`config.mk`:
```
export PLATFORM = ihp-sg13g2
export DESIGN_NAME = seq_alu_param_flat
export DESIGN_NICKNAME = d
export VERILOG_FILES = /design/src/rtl/seq_alu_param_pkg.sv /design/src/rtl/seq_alu_param_if.sv /design/src/rtl/seq_alu_param_muldiv_iter.sv /design/src/rtl/seq_alu_param.sv /design/src/flat_wrapper.sv
export SDC_FILE = /design/constraint.sdc
export NUM_CORES = 1
export LEC_CHECK = 0
export ABC_AREA = 0
export BUFFER_PORTS_ARGS = -buffer_cell sg13g2_buf_2
export CAP_MARGIN = 20
export CORE_UTILIZATION = 50
export CTS_CLUSTER_DIAMETER = 60
export DETAILED_ROUTE_END_ITERATION = 10
export PLACE_DENSITY = 0.73
export SETUP_SLACK_MARGIN = 0.15
export SLEW_MARGIN = 0
export SYNTH_ARGS = -nofsm -noshare
export SYNTH_HDL_FRONTEND = slang
export SYNTH_HIERARCHICAL = 1
export SYNTH_SLANG_ARGS = --single-unit
export TNS_END_PERCENT = 100
```
`constraint.sdc`:
```
create_clock -name clk -period 8.05 [get_ports clk]
set_clock_uncertainty 0.05 [all_clocks]
set_input_delay 1.61 -clock clk [delete_from_list [all_inputs] [get_ports clk]]
set_output_delay 1.61 -clock clk [all_outputs]
set_load 0.02 [all_outputs]
```
`src/rtl/seq_alu_param_pkg.sv`:
```
// rtl/seq_alu_param_pkg.sv - opcodes, FSM states and flag helpers for seq_alu_param
package alu_pkg;

  localparam logic [3:0] OP_AND  = 4'b0000;
  localparam logic [3:0] OP_OR   = 4'b0001;
  localparam logic [3:0] OP_ADD  = 4'b0010;
  localparam logic [3:0] OP_XOR  = 4'b0011;
  localparam logic [3:0] OP_NOR  = 4'b0100;
  localparam logic [3:0] OP_NAND = 4'b0101;
  localparam logic [3:0] OP_SUB  = 4'b0110;
  localparam logic [3:0] OP_SLT  = 4'b0111;
  localparam logic [3:0] OP_SLTU = 4'b1000;
  localparam logic [3:0] OP_SLL  = 4'b1001;
  localparam logic [3:0] OP_SRL  = 4'b1010;
  localparam logic [3:0] OP_SRA  = 4'b1011;
  localparam logic [3:0] OP_MUL  = 4'b1100;
  localparam logic [3:0] OP_DIVU = 4'b1101;
  localparam logic [3:0] OP_REMU = 4'b1110;
  localparam logic [3:0] OP_ILL  = 4'b1111;

  typedef enum logic [1:0] {
    S_IDLE = 2'd0,
    S_BUSY = 2'd1,
    S_DONE = 2'd2
  } state_e;

  // Signed overflow of A + Bo, where Bo is B already inverted for SUB.
  function automatic logic add_sub_ovf(input logic a_msb, input logic bo_msb, input logic sum_msb);
    return (a_msb == bo_msb) && (sum_msb != a_msb);
  endfunction

endpackage

```
`src/rtl/seq_alu_param_if.sv`:
```
// rtl/seq_alu_param_if.sv - operand/result handshake bundle for seq_alu_param
interface seq_alu_param_if #(
  parameter int WIDTH = 32
);
  logic             in_valid;
  logic             in_ready;
  logic [WIDTH-1:0] A;
  logic [WIDTH-1:0] B;
  logic [3:0]       ALU_Ctr;
  logic             out_valid;
  logic             out_ready;
  logic [WIDTH-1:0] res;
  logic             Co;
  logic             zero;
  logic             overflow;
  logic             illegal;

  modport master (
    output in_valid, A, B, ALU_Ctr, out_ready,
    input  in_ready, out_valid, res, Co, zero, overflow, illegal
  );

  modport slave (
    input  in_valid, A, B, ALU_Ctr, out_ready,
    output in_ready, out_valid, res, Co, zero, overflow, illegal
  );
endinterface

```
`src/rtl/seq_alu_param_muldiv_iter.sv`:
```
// rtl/seq_alu_param_muldiv_iter.sv - iterative shift-add multiplier / restoring divider (ALU_MULDIV_EN only)
`ifdef ALU_MULDIV_EN
module alu_muldiv_iter
  import alu_pkg::*;
#(
  parameter int WIDTH = 32
) (
  input  logic             clk,
  input  logic             rst_n,
  input  logic             start,
  input  logic [3:0]       op,
  input  logic [WIDTH-1:0] a,
  input  logic [WIDTH-1:0] b,
  output logic             busy,
  output logic             done,
  output logic [WIDTH-1:0] result,
  output logic             div0
);
  localparam int CW = $clog2(WIDTH);

  logic [CW-1:0]    cnt_q;
  logic             busy_q, mul_q, rem_q, div0_q;
  // acc: product (MUL) or partial remainder (DIV); y: multiplier or dividend/quotient; x: multiplicand or divisor
  logic [WIDTH-1:0] acc_q, x_q, y_q;
  logic [WIDTH-1:0] acc_d, x_d, y_d;
  logic [WIDTH-1:0] rem_lo, rem_sub;
  logic             rem_ge;

  always_comb begin
    rem_lo  = {acc_q[WIDTH-2:0], y_q[WIDTH-1]};
    rem_sub = rem_lo - x_q;
    // acc_q[msb] set means the shifted remainder already exceeds WIDTH bits, so it beats any divisor
    rem_ge  = acc_q[WIDTH-1] || (rem_lo >= x_q);
    if (mul_q) begin
      acc_d = acc_q + (y_q[0] ? x_q : '0);
      x_d   = x_q << 1;
      y_d   = y_q >> 1;
    end else begin
      acc_d = rem_ge ? rem_sub : rem_lo;
      x_d   = x_q;
      y_d   = {y_q[WIDTH-2:0], rem_ge};
    end
  end

  always_ff @(posedge clk) begin
    if (!rst_n) begin
      cnt_q  <= '0;
      busy_q <= 1'b0;
      mul_q  <= 1'b0;
      rem_q  <= 1'b0;
      div0_q <= 1'b0;
      acc_q  <= '0;
      x_q    <= '0;
      y_q    <= '0;
    end else if (start && !busy_q) begin
      cnt_q  <= CW'(WIDTH - 1);
      busy_q <= 1'b1;
      mul_q  <= (op == OP_MUL);
      rem_q  <= (op == OP_REMU);
      div0_q <= (op != OP_MUL) && (b == '0);
      acc_q  <= '0;
      x_q    <= (op == OP_MUL) ? a : b;
      y_q    <= (op == OP_MUL) ? b : a;
    end else if (busy_q) begin
      acc_q <= acc_d;
      x_q   <= x_d;
      y_q   <= y_d;
      if (cnt_q == '0) busy_q <= 1'b0;
      else             cnt_q  <= cnt_q - 1'b1;
    end
  end

  // The final step's next-state value is handed out directly so the top can register it on the same edge.
  assign busy   = busy_q;
  assign done   = busy_q && (cnt_q == '0);
  assign result = (mul_q || rem_q) ? acc_d : y_d;
  assign div0   = div0_q;

endmodule
`endif

```
`src/rtl/seq_alu_param.sv`:
```
// rtl/seq_alu_param.sv - handshaked parametrised ALU; iterative MUL/DIVU/REMU under ALU_MULDIV_EN
module seq_alu_param
  import alu_pkg::*;
#(
  parameter int WIDTH = 32
) (
  input  logic           clk,
  input  logic           rst_n,
  seq_alu_param_if.slave bus
);
  localparam int SHW = $clog2(WIDTH);

  state_e           state_q, state_d;
  logic [WIDTH-1:0] res_q, res_d;
  logic             co_q, co_d, zero_q, zero_d, ovf_q, ovf_d, ill_q, ill_d;

  logic             accept, is_md, sub;
  logic [WIDTH-1:0] bo, sum, alu_res;
  logic             carry, alu_co, alu_ovf, alu_ill;
  logic [SHW-1:0]   amt;

  assign accept = bus.in_valid && (state_q == S_IDLE);

`ifdef ALU_MULDIV_EN
  logic             md_busy, md_done, md_div0;
  logic [WIDTH-1:0] md_result;

  assign is_md = (bus.ALU_Ctr == OP_MUL) || (bus.ALU_Ctr == OP_DIVU) || (bus.ALU_Ctr == OP_REMU);

  alu_muldiv_iter #(.WIDTH(WIDTH)) u_muldiv (
    .clk    (clk),
    .rst_n  (rst_n),
    .start  (accept && is_md),
    .op     (bus.ALU_Ctr),
    .a      (bus.A),
    .b      (bus.B),
    .busy   (md_busy),
    .done   (md_done),
    .result (md_result),
    .div0   (md_div0)
  );
`else
  assign is_md = 1'b0;
`endif

  always_comb begin
    sub          = (bus.ALU_Ctr == OP_SUB);
    bo           = bus.B ^ {WIDTH{sub}};
    {carry, sum} = {1'b0, bus.A} + {1'b0, bo} + {{WIDTH{1'b0}}, sub};
    amt          = bus.B[SHW-1:0];
    alu_res      = '0;
    alu_co       = 1'b0;
    alu_ovf      = 1'b0;
    alu_ill      = 1'b0;
    case (bus.ALU_Ctr)
      OP_AND:  alu_res = bus.A & bus.B;
      OP_OR:   alu_res = bus.A | bus.B;
      OP_XOR:  alu_res = bus.A ^ bus.B;
      OP_NOR:  alu_res = ~(bus.A | bus.B);
      OP_NAND: alu_res = ~(bus.A & bus.B);
      OP_ADD, OP_SUB: begin
        alu_res = sum;
        alu_co  = carry;
        alu_ovf = add_sub_ovf(bus.A[WIDTH-1], bo[WIDTH-1], sum[WIDTH-1]);
      end
      OP_SLT:  alu_res = {{(WIDTH-1){1'b0}}, ($signed(bus.A) < $signed(bus.B))};
      OP_SLTU: alu_res = {{(WIDTH-1){1'b0}}, (bus.A < bus.B)};
      OP_SLL:  alu_res = bus.A << amt;
      OP_SRL:  alu_res = bus.A >> amt;
      OP_SRA:  alu_res = $unsigned($signed(bus.A) >>> amt);
      default: alu_ill = 1'b1;
    endcase
  end

  always_comb begin
    state_d = state_q;
    res_d   = res_q;
    co_d    = co_q;
    zero_d  = zero_q;
    ovf_d   = ovf_q;
    ill_d   = ill_q;
    case (state_q)
      S_IDLE: begin
        if (accept && is_md) begin
          state_d = S_BUSY;
        end else if (accept) begin
          res_d   = alu_res;
          co_d    = alu_co;
          zero_d  = (alu_res == '0);
          ovf_d   = alu_ovf;
          ill_d   = alu_ill;
          state_d = S_DONE;
        end
      end
      S_BUSY: begin
`ifdef ALU_MULDIV_EN
        if (md_done) begin
          res_d   = md_result;
          co_d    = 1'b0;
          zero_d  = (md_result == '0);
          ovf_d   = md_div0;
          ill_d   = 1'b0;
          state_d = S_DONE;
        end else if (!md_busy) begin
          state_d = S_IDLE;
        end
`else
        state_d = S_IDLE;
`endif
      end
      S_DONE: begin
        if (bus.out_ready) state_d = S_IDLE;
      end
      default: state_d = S_IDLE;
    endcase
  end

  always_ff @(posedge clk) begin
    if (!rst_n) begin
      state_q <= S_IDLE;
      res_q   <= '0;
      co_q    <= 1'b0;
      zero_q  <= 1'b0;
      ovf_q   <= 1'b0;
      ill_q   <= 1'b0;
    end else begin
      state_q <= state_d;
      res_q   <= res_d;
      co_q    <= co_d;
      zero_q  <= zero_d;
      ovf_q   <= ovf_d;
      ill_q   <= ill_d;
    end
  end

  assign bus.in_ready  = (state_q == S_IDLE);
  assign bus.out_valid = (state_q == S_DONE);
  assign bus.res       = res_q;
  assign bus.Co        = co_q;
  assign bus.zero      = zero_q;
  assign bus.overflow  = ovf_q;
  assign bus.illegal   = ill_q;

endmodule

```
`src/flat_wrapper.sv`:
```
// flat-port wrapper written by rule: the top's interface ports become plain ports
module seq_alu_param_flat import alu_pkg::*;
#(
  parameter int WIDTH = 32
)
  (clk, rst_n, bus_in_valid, bus_A, bus_B, bus_ALU_Ctr, bus_out_ready, bus_in_ready, bus_out_valid, bus_res, bus_Co, bus_zero, bus_overflow, bus_illegal);
  seq_alu_param_if #(.WIDTH(WIDTH)) bus_i ();
  input  logic clk;
  input  logic rst_n;
  input wire logic [$bits(bus_i.in_valid)-1:0] bus_in_valid;
  input wire logic [$bits(bus_i.A)-1:0] bus_A;
  input wire logic [$bits(bus_i.B)-1:0] bus_B;
  input wire logic [$bits(bus_i.ALU_Ctr)-1:0] bus_ALU_Ctr;
  input wire logic [$bits(bus_i.out_ready)-1:0] bus_out_ready;
  output wire logic [$bits(bus_i.in_ready)-1:0] bus_in_ready;
  output wire logic [$bits(bus_i.out_valid)-1:0] bus_out_valid;
  output wire logic [$bits(bus_i.res)-1:0] bus_res;
  output wire logic [$bits(bus_i.Co)-1:0] bus_Co;
  output wire logic [$bits(bus_i.zero)-1:0] bus_zero;
  output wire logic [$bits(bus_i.overflow)-1:0] bus_overflow;
  output wire logic [$bits(bus_i.illegal)-1:0] bus_illegal;
  assign bus_i.in_valid = bus_in_valid;
  assign bus_i.A = bus_A;
  assign bus_i.B = bus_B;
  assign bus_i.ALU_Ctr = bus_ALU_Ctr;
  assign bus_i.out_ready = bus_out_ready;
  assign bus_in_ready = bus_i.in_ready;
  assign bus_out_valid = bus_i.out_valid;
  assign bus_res = bus_i.res;
  assign bus_Co = bus_i.Co;
  assign bus_zero = bus_i.zero;
  assign bus_overflow = bus_i.overflow;
  assign bus_illegal = bus_i.illegal;
  seq_alu_param #(.WIDTH(WIDTH)) u_core (.clk(clk), .rst_n(rst_n), .bus(bus_i));
endmodule
```
==> metrics.md, run 1 <==
| Metric | Value |
|---|---|
| Status | completed |
| Max Buffers Root-to-Sink | 2 |
| Hold Path Depth | 2 |
| Worst Max-Slew Pin Slew | 0.680 ns |
| Critical Path Most Common Cell | buf_1 |
| Max-slew violations | 0 |
| Syn Area/Cell | 11.1 sq um |
| Max FO, Critical Path | 8 |
| Area fraction in compound gates after synthesis | 0.250 |
| Vias per Instance | roughly 7.3 |
| Vias in the first global route | 14800 |
| Tap Cells | 0 |
| Vias after detailed routing | 15800 |
| Initial antenna violation count | 0 |
| Sw Ratio | 0.413 |
| CP Buf/Inv Count | 7 |
| Max-fanout violation count | 0 |
| Combinational Power Share | 0.571 |
| NetSw | approximately 390 uW |
| Top_reg_cell synth | dfrbpq_1 |
| Cell Int Power | 550 uW |
| Hold Crit Class | reg2reg |
| Pwr/cell area | 40.1 mW/mm^2 |
| First DRT Iteration DRCs | around 1700 |
| Metal2 WL | 28100 um |
| Hold_buf cts | 0 |
| VDD IR max | around 0.42 mV |
| Overall global routing resource usage | 0.140 |
| Layout cell share with drive strength beyond 1 | 0.0592 |
| DRT antenna net count | 0 |
| Final period utilization | 0.705 |
| Fin nets | 2232 |
| HP Start | u_core/bus.res[21] |
| Max-cap violations | 0 |
| Setup violators final | 0 |
| Most frequent cells in the layout | o21ai_1 (270), buf_1 (261), nor2_1 (220) |
| Detailed Place HPWL | between 50000 and 60000 um |
| RR Endpoint | u_core/bus.zero |
| Worst stage delay on the critical path | 0.40 ns |
| Startpoint Class | input port |
| Routed wire length | 66800 um |
| CTS sink cnt | 37 |
| Endpoints failing hold | 0 |
| Worst Reg-to-Reg Cells | 12 |
| Simple-gate portion of the synthesized area | 0.334 |
| First-pass GRT wire length | 102000 um |
| Core area | around 0.044 sq mm |
| Die height | between 200 and 250 um |
| Most common cell after layout, fill and taps aside | o21ai_1 |
| P_leak | 1.35 uW |
| CTS H-tree lvls | 3 |
| Die width | 246 um |
| I/O Pins | between 100 and 150 |
| Post-CTS setup buffers | 0 |
| Final Core Density | 0.534 |
| Port Buffer Count | roughly 110 |
| DR WL/cell | 30.9 um |
| Peak Freq | between 150 and 200 MHz |
| Post-Synthesis Cells | 2012 |
| Crit Reg-Reg Startpoint | u_core/state_q[1] |
| Crit path cell chain | buf_2, buf_1, buf_1, buf_1, buf_1, buf_1, buf_1, mux4_1, mux2_1, nor2_1, or3_1, nand2_1, a221oi_1, and4_1, nand4_1, nor4_1, and4_1, nand4_1, nor4_2, a21o_1 |
| Crit end category | flop |
| Ys Warns | 4 |
| Num rows | 55 |
| Kind of critical path | in2reg |
| Largest family of logic cells by synthesized area | simple AND/OR/NAND/NOR gates |
| Flop pwr share | 0.288 |
| DRT Pass-1 Iters | 5 |
| Area Growth Syn to Fin | 5.12% |
| Mapped Area | roughly 0.022 sq mm |
| Starting Density | 0.508 |
| Crit path max-delay family | buffers and inverters |
| Crit path arrival time | 5.68 ns |
| Routed length on Metal4 | 7350 um |
| Slack of the worst reg-to-reg path | 5.71 ns |
| WL Metal3 | 30700 um |
| Antenna diodes | 0 |
| Post-synthesis cell type count | 37 |
| Slew HR | 0.729 |
| Clk Latency, worst-skew pair | approximately 0.17 ns |
| Sequential area share after synthesis | 0.0814 |
| Grt total ovfl | 0 |
| GP Congestion | around 0.7 |
| Post-synthesis mux area share | 0.156 |
| Post-route DRC | 0 |
| RSZ-0062 raised after global routing | no |
| CTS clk-pin slew, worst paths | 0.03 ns |
| Required @ worst endpoint | about 8.1 ns |
| Root buffer cell | buf_8 |
| Post_cts resized | 0 |
| Setup TNS | 0 ns |
| Pin count of the biggest net entering global routing | 9 |
| Flip-flop and latch count after synthesis | 37 |
| Clock Power Share | 0.142 |
| Total CTS buffers | 9 |
| Hold Crit Endpoint | u_core/bus.res[21] |
| CTS tree | built |
| Die Footprint | around 0.061 sq mm |
| Xor and xnor area share after synthesis | 0.0619 |
| Filler cells | 2756 |
| Fin crit period | 5.67 ns |
| Slowest CP cell | buf_1 |
==> through the flow <==
step	setup slack [ns]	hold slack, ns	total power [uW]	area (sq um)	instances
floorplan	3.83	0.284	653	22500	2048
global placement	2.44	0.238	779	23200	2149
detailed placement	2.33	0.247	789	23200	2149
CTS	2.49	0.256	922	23400	2161
global route	2.27	0.265	985	23400	2161
finish	2.38	0.250	939	23400	2161
==> worst max-delay path by stage <==
stage	endpoint	cells after the start	slack, ns	start
floorplan	u_core/bus.zero	16	3.83	bus_B[0]
global placement	u_core/bus.zero	20	2.44	bus_B[0]
detailed placement	u_core/bus.zero	20	2.33	bus_B[0]
CTS	u_core/bus.zero	20	2.49	bus_B[0]
global route	u_core/bus.zero	20	2.27	bus_B[0]
finish	u_core/bus.zero	20	2.38	bus_B[0]
==> kinds of logic (layout without fill, tap and decap cells) <==
logic type             Yosys count  after routing
AO/OA/AOI/OAI                  565            565
XOR/XNOR                        95             95
buffers and inverters          335            448
flip-flops                      37             37
multiplexers                   129            129
other                            1             37
AND/OR/NAND/NOR                850            850
==> power groups by stage <==
stage / Sequential [uW] / Combinational, uW / Clock (uW)
3_3_place_gp: 272 / 507 / 0
4_1_cts: 270 / 518 / 133
5_1_grt: 271 / 574 / 140
3_5_place_dp: 272 / 517 / 0
2_1_floorplan: 278 / 375 / 0
6_report: 270 / 536 / 133
==> per-layer routing <==
layer | part of all wire | track usage | vias to the layer above
Metal5 | 0.0093 | 0.00165 | -
Metal4 | 0.11 | 0.0167 | 89
Metal3 | 0.46 | 0.227 | 1053
Metal2 | 0.42 | 0.327 | 7236
Metal1 | - | - | 7440
==> Yosys cell counts, types with 14 or more instances <==
master | instances | area, sq um
nand2_1 | 174 | 1260
xnor2_1 | 82 | 1190
nor4_1 | 32 | 348
buf_2 | 30 | 272
a21oi_1 | 180 | 1630
inv_1 | 65 | 354
buf_1 | 219 | 1590
nand3b_1 | 14 | 178
a221oi_1 | 49 | 711
nor3_1 | 73 | 662
mux4_1 | 57 | 2170
nand2b_1 | 40 | 363
nor2_1 | 220 | 1600
nand4_1 | 32 | 348
o21ai_1 | 270 | 2450
a22oi_1 | 38 | 412
and2_1 | 49 | 445
nand3_1 | 96 | 871
a21o_1 | 28 | 356
mux2_1 | 72 | 1310
dfrbpq_1 | 37 | 1810
nor2b_1 | 57 | 517
and3_1 | 15 | 191
==> area by class of cell <==
type	count	area, sq um	share of cell area
Sequential cell	37	1810	0.0775
Timing Repair Buffer	370	2880	0.123
Clock buffer	9	212	0.00907
Tie cell	37	269	0.0115
Inverter	66	361	0.0154
Clock inverter	3	16.3	0.000698
Multi-Input combinational cell	1639	17800	0.763
==> sequential cells by signal (all words and copies together) (netlist names) <==
| register | flops |
|---|---|
| u_core/bus.res | 32 |
| u_core/bus.Co | 1 |
| u_core/bus.illegal | 1 |
| u_core/bus.overflow | 1 |
| u_core/bus.zero | 1 |
| u_core/state_q | 1 |
==> worst register-to-register path, stage delays in order, from the launching register on <==
cell and delay (ns):
dfrbpq_1 0.19, inv_1 0.06, nand2_1 0.23, a21oi_1 0.13, o21ai_1 0.08, nor4_1 0.26
and4_1 0.22, nand4_1 0.14, nor4_1 0.21, and4_1 0.22, nand4_1 0.15, nor4_2 0.16
a21o_1 0.12
(Power assumes the default switching activity.)
==> inputs of run 2 (changes only) <==
--- a/config.mk
+++ b/config.mk
@@ -11,7 +11,7 @@
 export CORE_UTILIZATION = 50
 export CTS_CLUSTER_DIAMETER = 60
 export DETAILED_ROUTE_END_ITERATION = 10
-export PLACE_DENSITY = 0.73
+export PLACE_DENSITY = 0.76
 export SETUP_SLACK_MARGIN = 0.15
 export SLEW_MARGIN = 0
 export SYNTH_ARGS = -nofsm -noshare
==> constraint.sdc (replaced) <==
create_clock -name clk -period 5.2 [get_ports clk]
set_clock_uncertainty 0.05 [all_clocks]
set_input_delay 1.04 -clock clk [delete_from_list [all_inputs] [get_ports clk]]
set_output_delay 1.04 -clock clk [all_outputs]
set_load 0.02 [all_outputs]
==> metrics.md, run 2 (synthesis results as in run 1) <==
| Metric | Value |
|---|---|
| Required @ worst endpoint | 5.20 ns (-2.85 ns) |
| Worst Max-Slew Pin Slew | 0.631 ns (-0.0486 ns) |
| Filler cells | 2759 (+0.11%) |
| Num rows | 55 (unchanged) |
| Slack of the worst reg-to-reg path | 2.99 ns (-2.72 ns) |
| Starting Density | 0.508 (unchanged) |
| DRT antenna net count | 0 (unchanged) |
| P_leak | 1.34 uW (-0.35%) |
| Crit end category | flop |
| Clk Latency, worst-skew pair | 0.17 ns (about the same) |
| Pin count of the biggest net entering global routing | 9 (unchanged) |
| Most frequent cells in the layout | o21ai_1 (270), buf_1 (262), nor2_1 (220) |
| Setup violators final | 0 (unchanged) |
| Post-CTS setup buffers | 0 (unchanged) |
| First DRT Iteration DRCs | 1612 (-4.9%) |
| CTS H-tree lvls | 3 (unchanged) |
| Slew HR | 0.748 (+0.0194) |
| Hold Crit Class | reg2reg |
| Max-fanout violation count | 0 (unchanged) |
| Fin nets | 2237 (+0.22%) |
| Status | completed |
| Core area | 0.0438 sq mm (unchanged) |
| Reg area | 0.00181 sq mm (unchanged) |
| GRT Metal3 Usage | 0.224 (-0.00296) |
| Endpoints failing hold | 0 (unchanged) |
| Port Buffer Count | 109 (unchanged) |
| CTS sink cnt | 37 (unchanged) |
| DRT Pass-1 Iters | 5 (unchanged) |
| Kind of critical path | in2reg |
| Cells after DPL | 2154 (+0.23%) |
| Busiest metal layer after global routing | Metal2 |
| Number of flip-flops in the largest register | 32 (unchanged) |
| Vias in the first global route | 14900 (+0.45%) |
| Pwr/cell area | 61.8 mW/mm^2 (+54%) |
| Startpoint Class | input port |
| Layout cell share with drive strength beyond 1 | 0.0609 (+0.00171) |
| Hold_buf cts | 0 (unchanged) |
| Detailed Place HPWL | 55700 um (-0.82%) |
| Die height | 246 um (unchanged) |
| Vias after detailed routing | 15900 (+0.29%) |
| RSZ-0062 raised after global routing | no |
| Crit path arrival time | 4.75 ns (-0.93 ns) |
| Root buffer cell | buf_8 |
| VDD IR max | 0.918 mV (+120%) |
| Antenna diodes | 0 (unchanged) |
| CTS clk-pin slew, worst paths | 0.03 ns (about the same) |
| I/O Pins | 110 (unchanged) |
| Total CTS buffers | 9 (unchanged) |
| Max-slew violations | 0 (unchanged) |
| Final Core Density | 0.535 (+0.000994) |
| Most common cell after layout, fill and taps aside | o21ai_1 |
| Peak Freq | 210 MHz |
| Post_cts resized | 0 (unchanged) |
| First-pass GRT wire length | 101000 um (-0.45%) |
| Post-Place Setup Slack | 0.543 ns (-1.78 ns) |
| Routed wire length | 66300 um (-0.62%) |
| Post-route DRC | 0 (unchanged) |
| Area Growth Syn to Fin | 5.31% |
| Max Buffers Root-to-Sink | 2 (unchanged) |
| Final period utilization | 0.914 |
| Max FO, Critical Path | 8 (unchanged) |
| Die width | 246 um (unchanged) |
| Area of the multi-input gates | 0.0178 sq mm (unchanged) |
| Overall global routing resource usage | 0.139 (-0.00110) |
| CTS tree | built |
| Grt total ovfl | 0 (unchanged) |
| PnR worst setup slack | 0.446 ns (-1.93 ns) |
| Tap Cells | 0 (unchanged) |
| Grt Metal2 use | 0.324 (-0.00359) |
| Final Non-Filler Cells | 2166 (+0.23%) |
| DR WL/cell | 30.6 um (-0.85%) |
| Metal4 GRT Util | 0.0195 (+0.00273) |
| Vias per Instance | 7.32 (about the same) |
| Fin crit period | 4.75 ns |
| GP Congestion | 0.685 (-2.5%) |
| Max-cap violations | 0 (unchanged) |
| Setup TNS | 0 ns (unchanged) |
| Initial antenna violation count | 0 (unchanged) |
| Die Footprint | 0.0605 sq mm (unchanged) |
==> run 2: cell count changes in the layout (fill, tap and decap cells not counted), sizes merged <==
cell / delta
buf: +5
==> run 2: where the power goes <==
| part | switching, uW | internal, uW | total [uW] |
|---|---|---|---|
| clock network | 74.0 | 129 | 204 |
| registers | 6.98 | 411 | 418 |
| logic | 515 | 313 | 828 |
| total | 596 | 852 | 1450 |
==> run 2: metal layers <==
| metal | routed length [um] | part of all wire |
|---|---|---|
| Metal2 | 28200 | 0.42 |
| Metal3 | 30400 | 0.46 |
| Metal5 | 349 | 0.0053 |
| Metal4 | 7450 | 0.11 |
==> run 2: cell type report <==
type / count / share of cell area
sequential: 37 / 0.0773
multi-input combinational: 1639 / 0.761
inverter: 66 / 0.0154
timing repair buffer: 375 / 0.125
clock inverter: 3 / 0.000696
tie: 37 / 0.0115
clock buffer: 9 / 0.00905
==> run 2: worst paths after layout <==
| path | start | to | depth (start not counted) |
|---|---|---|---|
| setup / recovery | bus_ALU_Ctr[0] | u_core/bus.zero | 15 |
| hold / removal | u_core/bus.res[21] | u_core/bus.res[21] | 2 |
| setup reg to reg | u_core/state_q[1] | u_core/bus.zero | 12 |
| hold reg to reg | u_core/bus.res[21] | u_core/bus.res[21] | 2 |
==> run 2: per-stage QoR <==
stage               cell area, sq um  total power [uW]  hold WS, ns
CTS                            23400              1420        0.254
global route                   23400              1520        0.275
floorplan                      22500              1010        0.284
global placement               23200              1200        0.236
finish                         23400              1450        0.252
detailed placement             23200              1220        0.246
==> run 2: critical path: stages <==
cell and delay (ns):
buf_2 0.10, nand2b_1 0.26, nor2_1 0.42, xnor2_1 0.20
a221oi_1 0.16, a221oi_1 0.50, o21ai_1 0.36, a221oi_1 0.24
a21oi_1 0.11, nor4_1 0.52, nand4_1 0.23, nor4_1 0.16
nand4_1 0.15, nor4_2 0.16, a21o_1 0.13
==> inputs of run 3 (changes only) <==
--- a/config.mk
+++ b/config.mk
@@ -8,10 +8,12 @@
 export ABC_AREA = 0
 export BUFFER_PORTS_ARGS = -buffer_cell sg13g2_buf_2
 export CAP_MARGIN = 20
-export CORE_UTILIZATION = 50
+export CELL_PAD_IN_SITES_DETAIL_PLACEMENT = 1
+export CELL_PAD_IN_SITES_GLOBAL_PLACEMENT = 1
+export CORE_UTILIZATION = 44
 export CTS_CLUSTER_DIAMETER = 60
 export DETAILED_ROUTE_END_ITERATION = 10
-export PLACE_DENSITY = 0.76
+export PLACE_DENSITY_LB_ADDON = 0.1
 export SETUP_SLACK_MARGIN = 0.15
 export SLEW_MARGIN = 0
 export SYNTH_ARGS = -nofsm -noshare
==> metrics.md, run 3 (synthesis results as in run 1) <==
| Metric | Value |
|---|---|
| WL Metal3 | 37300 um (+23%) |
| Hold Path Depth | 2 (unchanged) |
| Core area | 0.0501 sq mm (+14%) |
| Max-cap violations | 0 (unchanged) |
| Starting Density | 0.444 (-0.0638) |
| DR WL/cell | 35.7 um (+16%) |
| Root buffer cell | buf_8 |
| I/O Pins | 110 (unchanged) |
| Most common cell after layout, fill and taps aside | buf_1 |
| Max FO, Critical Path | 8 (unchanged) |
| Peak Freq | 211 MHz (+0.20%) |
| Die Footprint | 0.0676 sq mm (+12%) |
| Fin nets | 2253 (+0.72%) |
| Num rows | 59 (+7.3%) |
| Crit end category | flop |
| Worst Reg-to-Reg Cells | 12 (unchanged) |
| Pwr/cell area | 63.0 mW/mm^2 (+1.9%) |
| Post-CTS setup buffers | 0 (unchanged) |
| Fin crit period | 4.74 ns (-0.00963 ns) |
| Top routing layer in use | Metal5 |
| Post_cts resized | 0 (unchanged) |
| Stages on the worst setup path | 18 (+3) |
| Max Buffers Root-to-Sink | 2 (unchanged) |
| Slew HR | 0.773 (+0.0253) |
| Kind of critical path | in2reg |
| Status | completed |
| Setup violators final | 0 (unchanged) |
| HP Start | u_core/bus.res[28] |
| Max-fanout violation count | 0 (unchanged) |
| CTS tree | built |
| Initial antenna violation count | 0 (unchanged) |
| Overall global routing resource usage | 0.147 (+0.00782) |
| Routed length on Metal4 | 4590 um (-38%) |
| Worst stage delay on the critical path | 0.35 ns (-0.17 ns) |
| Worst Max-Slew Pin Slew | 0.568 ns (-0.0634 ns) |
| Vias in the first global route | 15700 (+5.6%) |
| Slowest CP cell | nor4_2 |
| Clk Latency, worst-skew pair | 0.17 ns (about the same) |
| Final period utilization | 0.912 (-0.00185) |
| Routed wire length | 77800 um (+17%) |
| Die height | 260 um (+5.7%) |
| Pin count of the biggest net entering global routing | 9 (unchanged) |
| Placed Instance Area | 0.0234 sq mm (+0.58%) |
| Total CTS buffers | 9 (unchanged) |
| CTS sink cnt | 37 (unchanged) |
| CTS H-tree lvls | 3 (unchanged) |
| DRT Pass-1 Iters | 5 (unchanged) |
| Filler cells | 3980 (+44%) |
| Detailed Place HPWL | 66100 um (+19%) |
| Most frequent cells in the layout | buf_1 (276), o21ai_1 (270), nor2_1 (220) |
| RSZ-0062 raised after global routing | no |
| Required @ worst endpoint | 5.20 ns (about the same) |
| Antenna diodes | 0 (unchanged) |
| P_leak | 1.51 uW (+13%) |
| Endpoints failing hold | 0 (unchanged) |
| Crit path cell chain | buf_2, nand2b_2, nor2_1, buf_1, buf_1, xnor2_1, a221oi_1, nand2_1, nor4_2, nor4_2, or3_1, a221oi_1, buf_1, nand4_1, nor4_1, nand4_1, nor4_2, a21o_1 |
| Max-slew violations | 0 (unchanged) |
| RR Endpoint | u_core/bus.zero |
| CP Buf/Inv Count | 4 (+3) |
| Layout cell share with drive strength beyond 1 | 0.0614 (+0.000470) |
| Setup TNS | 0 ns (unchanged) |
| Port Buffer Count | 109 (unchanged) |
| GP Congestion | 0.635 (-7.2%) |
| VDD IR max | 0.585 mV (-36%) |
| Vias per Instance | 7.15 (-2.3%) |
| Die width | 260 um (+5.7%) |
| Hold Crit Class | reg2reg |
| Crit path arrival time | 4.75 ns (about the same) |
| Final instance area | 0.0236 sq mm (+0.57%) |
| Vias after detailed routing | 15600 (-1.6%) |
| Crit path max-delay family | simple AND/OR/NAND/NOR gates |
| Crit Reg-Reg Startpoint | u_core/state_q[1] |
| Grt total ovfl | 0 (unchanged) |
| Number of flip-flops in the largest register | 32 (unchanged) |
| CTS clk-pin slew, worst paths | 0.03 ns (about the same) |
| First-pass GRT wire length | 116000 um (+15%) |
| Tap Cells | 0 (unchanged) |
| Slack of the worst reg-to-reg path | 2.71 ns (-0.28 ns) |
| Area Growth Syn to Fin | 5.92% |
| Post-route DRC | 0 (unchanged) |
| Metal2 WL | 35800 um (+27%) |
| Hold_buf cts | 0 (unchanged) |
| DRT antenna net count | 0 (unchanged) |
| Hold Crit Endpoint | u_core/bus.res[28] |
| First DRT Iteration DRCs | 1399 (-13%) |
| Startpoint Class | input port |
==> run 3: cell type report <==
| cell class | count | area (sq um) | share of cell area |
|---|---|---|---|
| Multi-Input combinational cell | 1639 | 17800 | 0.757 |
| Timing Repair Buffer | 391 | 3060 | 0.130 |
| Sequential cell | 37 | 1810 | 0.0769 |
| Inverter | 66 | 361 | 0.0153 |
| Tie cell | 37 | 269 | 0.0114 |
| Clock buffer | 9 | 212 | 0.00900 |
| Clock inverter | 3 | 16.3 | 0.000693 |
==> run 3: worst reg2reg max path, delay by kind of cell, from the launching register on <==
family / cells / stage delay [ns]
DFF: 1 / 0.19
buffers and inverters: 1 / 0.05
AOI/OAI and AO/OA: 3 / 0.36
and+or+nand+nor: 8 / 1.73
==> run 3: worst max path at each step <==
stage	startpoint	to	slack, ns
after floorplan	bus_B[0]	u_core/bus.zero	1.55
after global placement	bus_ALU_Ctr[3]	u_core/bus.zero	0.46
after detailed placement	bus_ALU_Ctr[3]	u_core/bus.zero	0.32
after CTS	bus_ALU_Ctr[3]	u_core/bus.zero	0.50
after global routing	bus_ALU_Ctr[3]	u_core/bus.zero	0.18
final	bus_ALU_Ctr[3]	u_core/bus.zero	0.46
==> run 3: stage by stage <==
step / power, uW / utilization / cells / hold WS [ns] / setup WS (ns)
after CTS: 1460 / 0.471 / 2182 / 0.251 / 0.503
after global placement: 1240 / 0.466 / 2170 / 0.240 / 0.460
after floorplan: 1010 / - / 2048 / 0.284 / 1.55
final: 1480 / 0.471 / 2182 / 0.250 / 0.456
after detailed placement: 1260 / 0.466 / 2170 / 0.242 / 0.321
after global routing: 1560 / 0.471 / 2182 / 0.277 / 0.179
==> run 3: metal layers <==
metal | track usage | vias to the layer above
Metal1 | - | 7478
Metal2 | 0.338 | 7527
Metal3 | 0.249 | 594
Metal4 | 0.0107 | 10
Metal5 | 0 | -
==> run 3: power by group <==
| group | switching, uW | internal, uW | total [uW] |
|---|---|---|---|
| Combinational | 547 | 317 | 864 |
| Sequential | 6.50 | 411 | 417 |
| Clock | 74.1 | 128 | 204 |
| Total | 628 | 856 | 1480 |
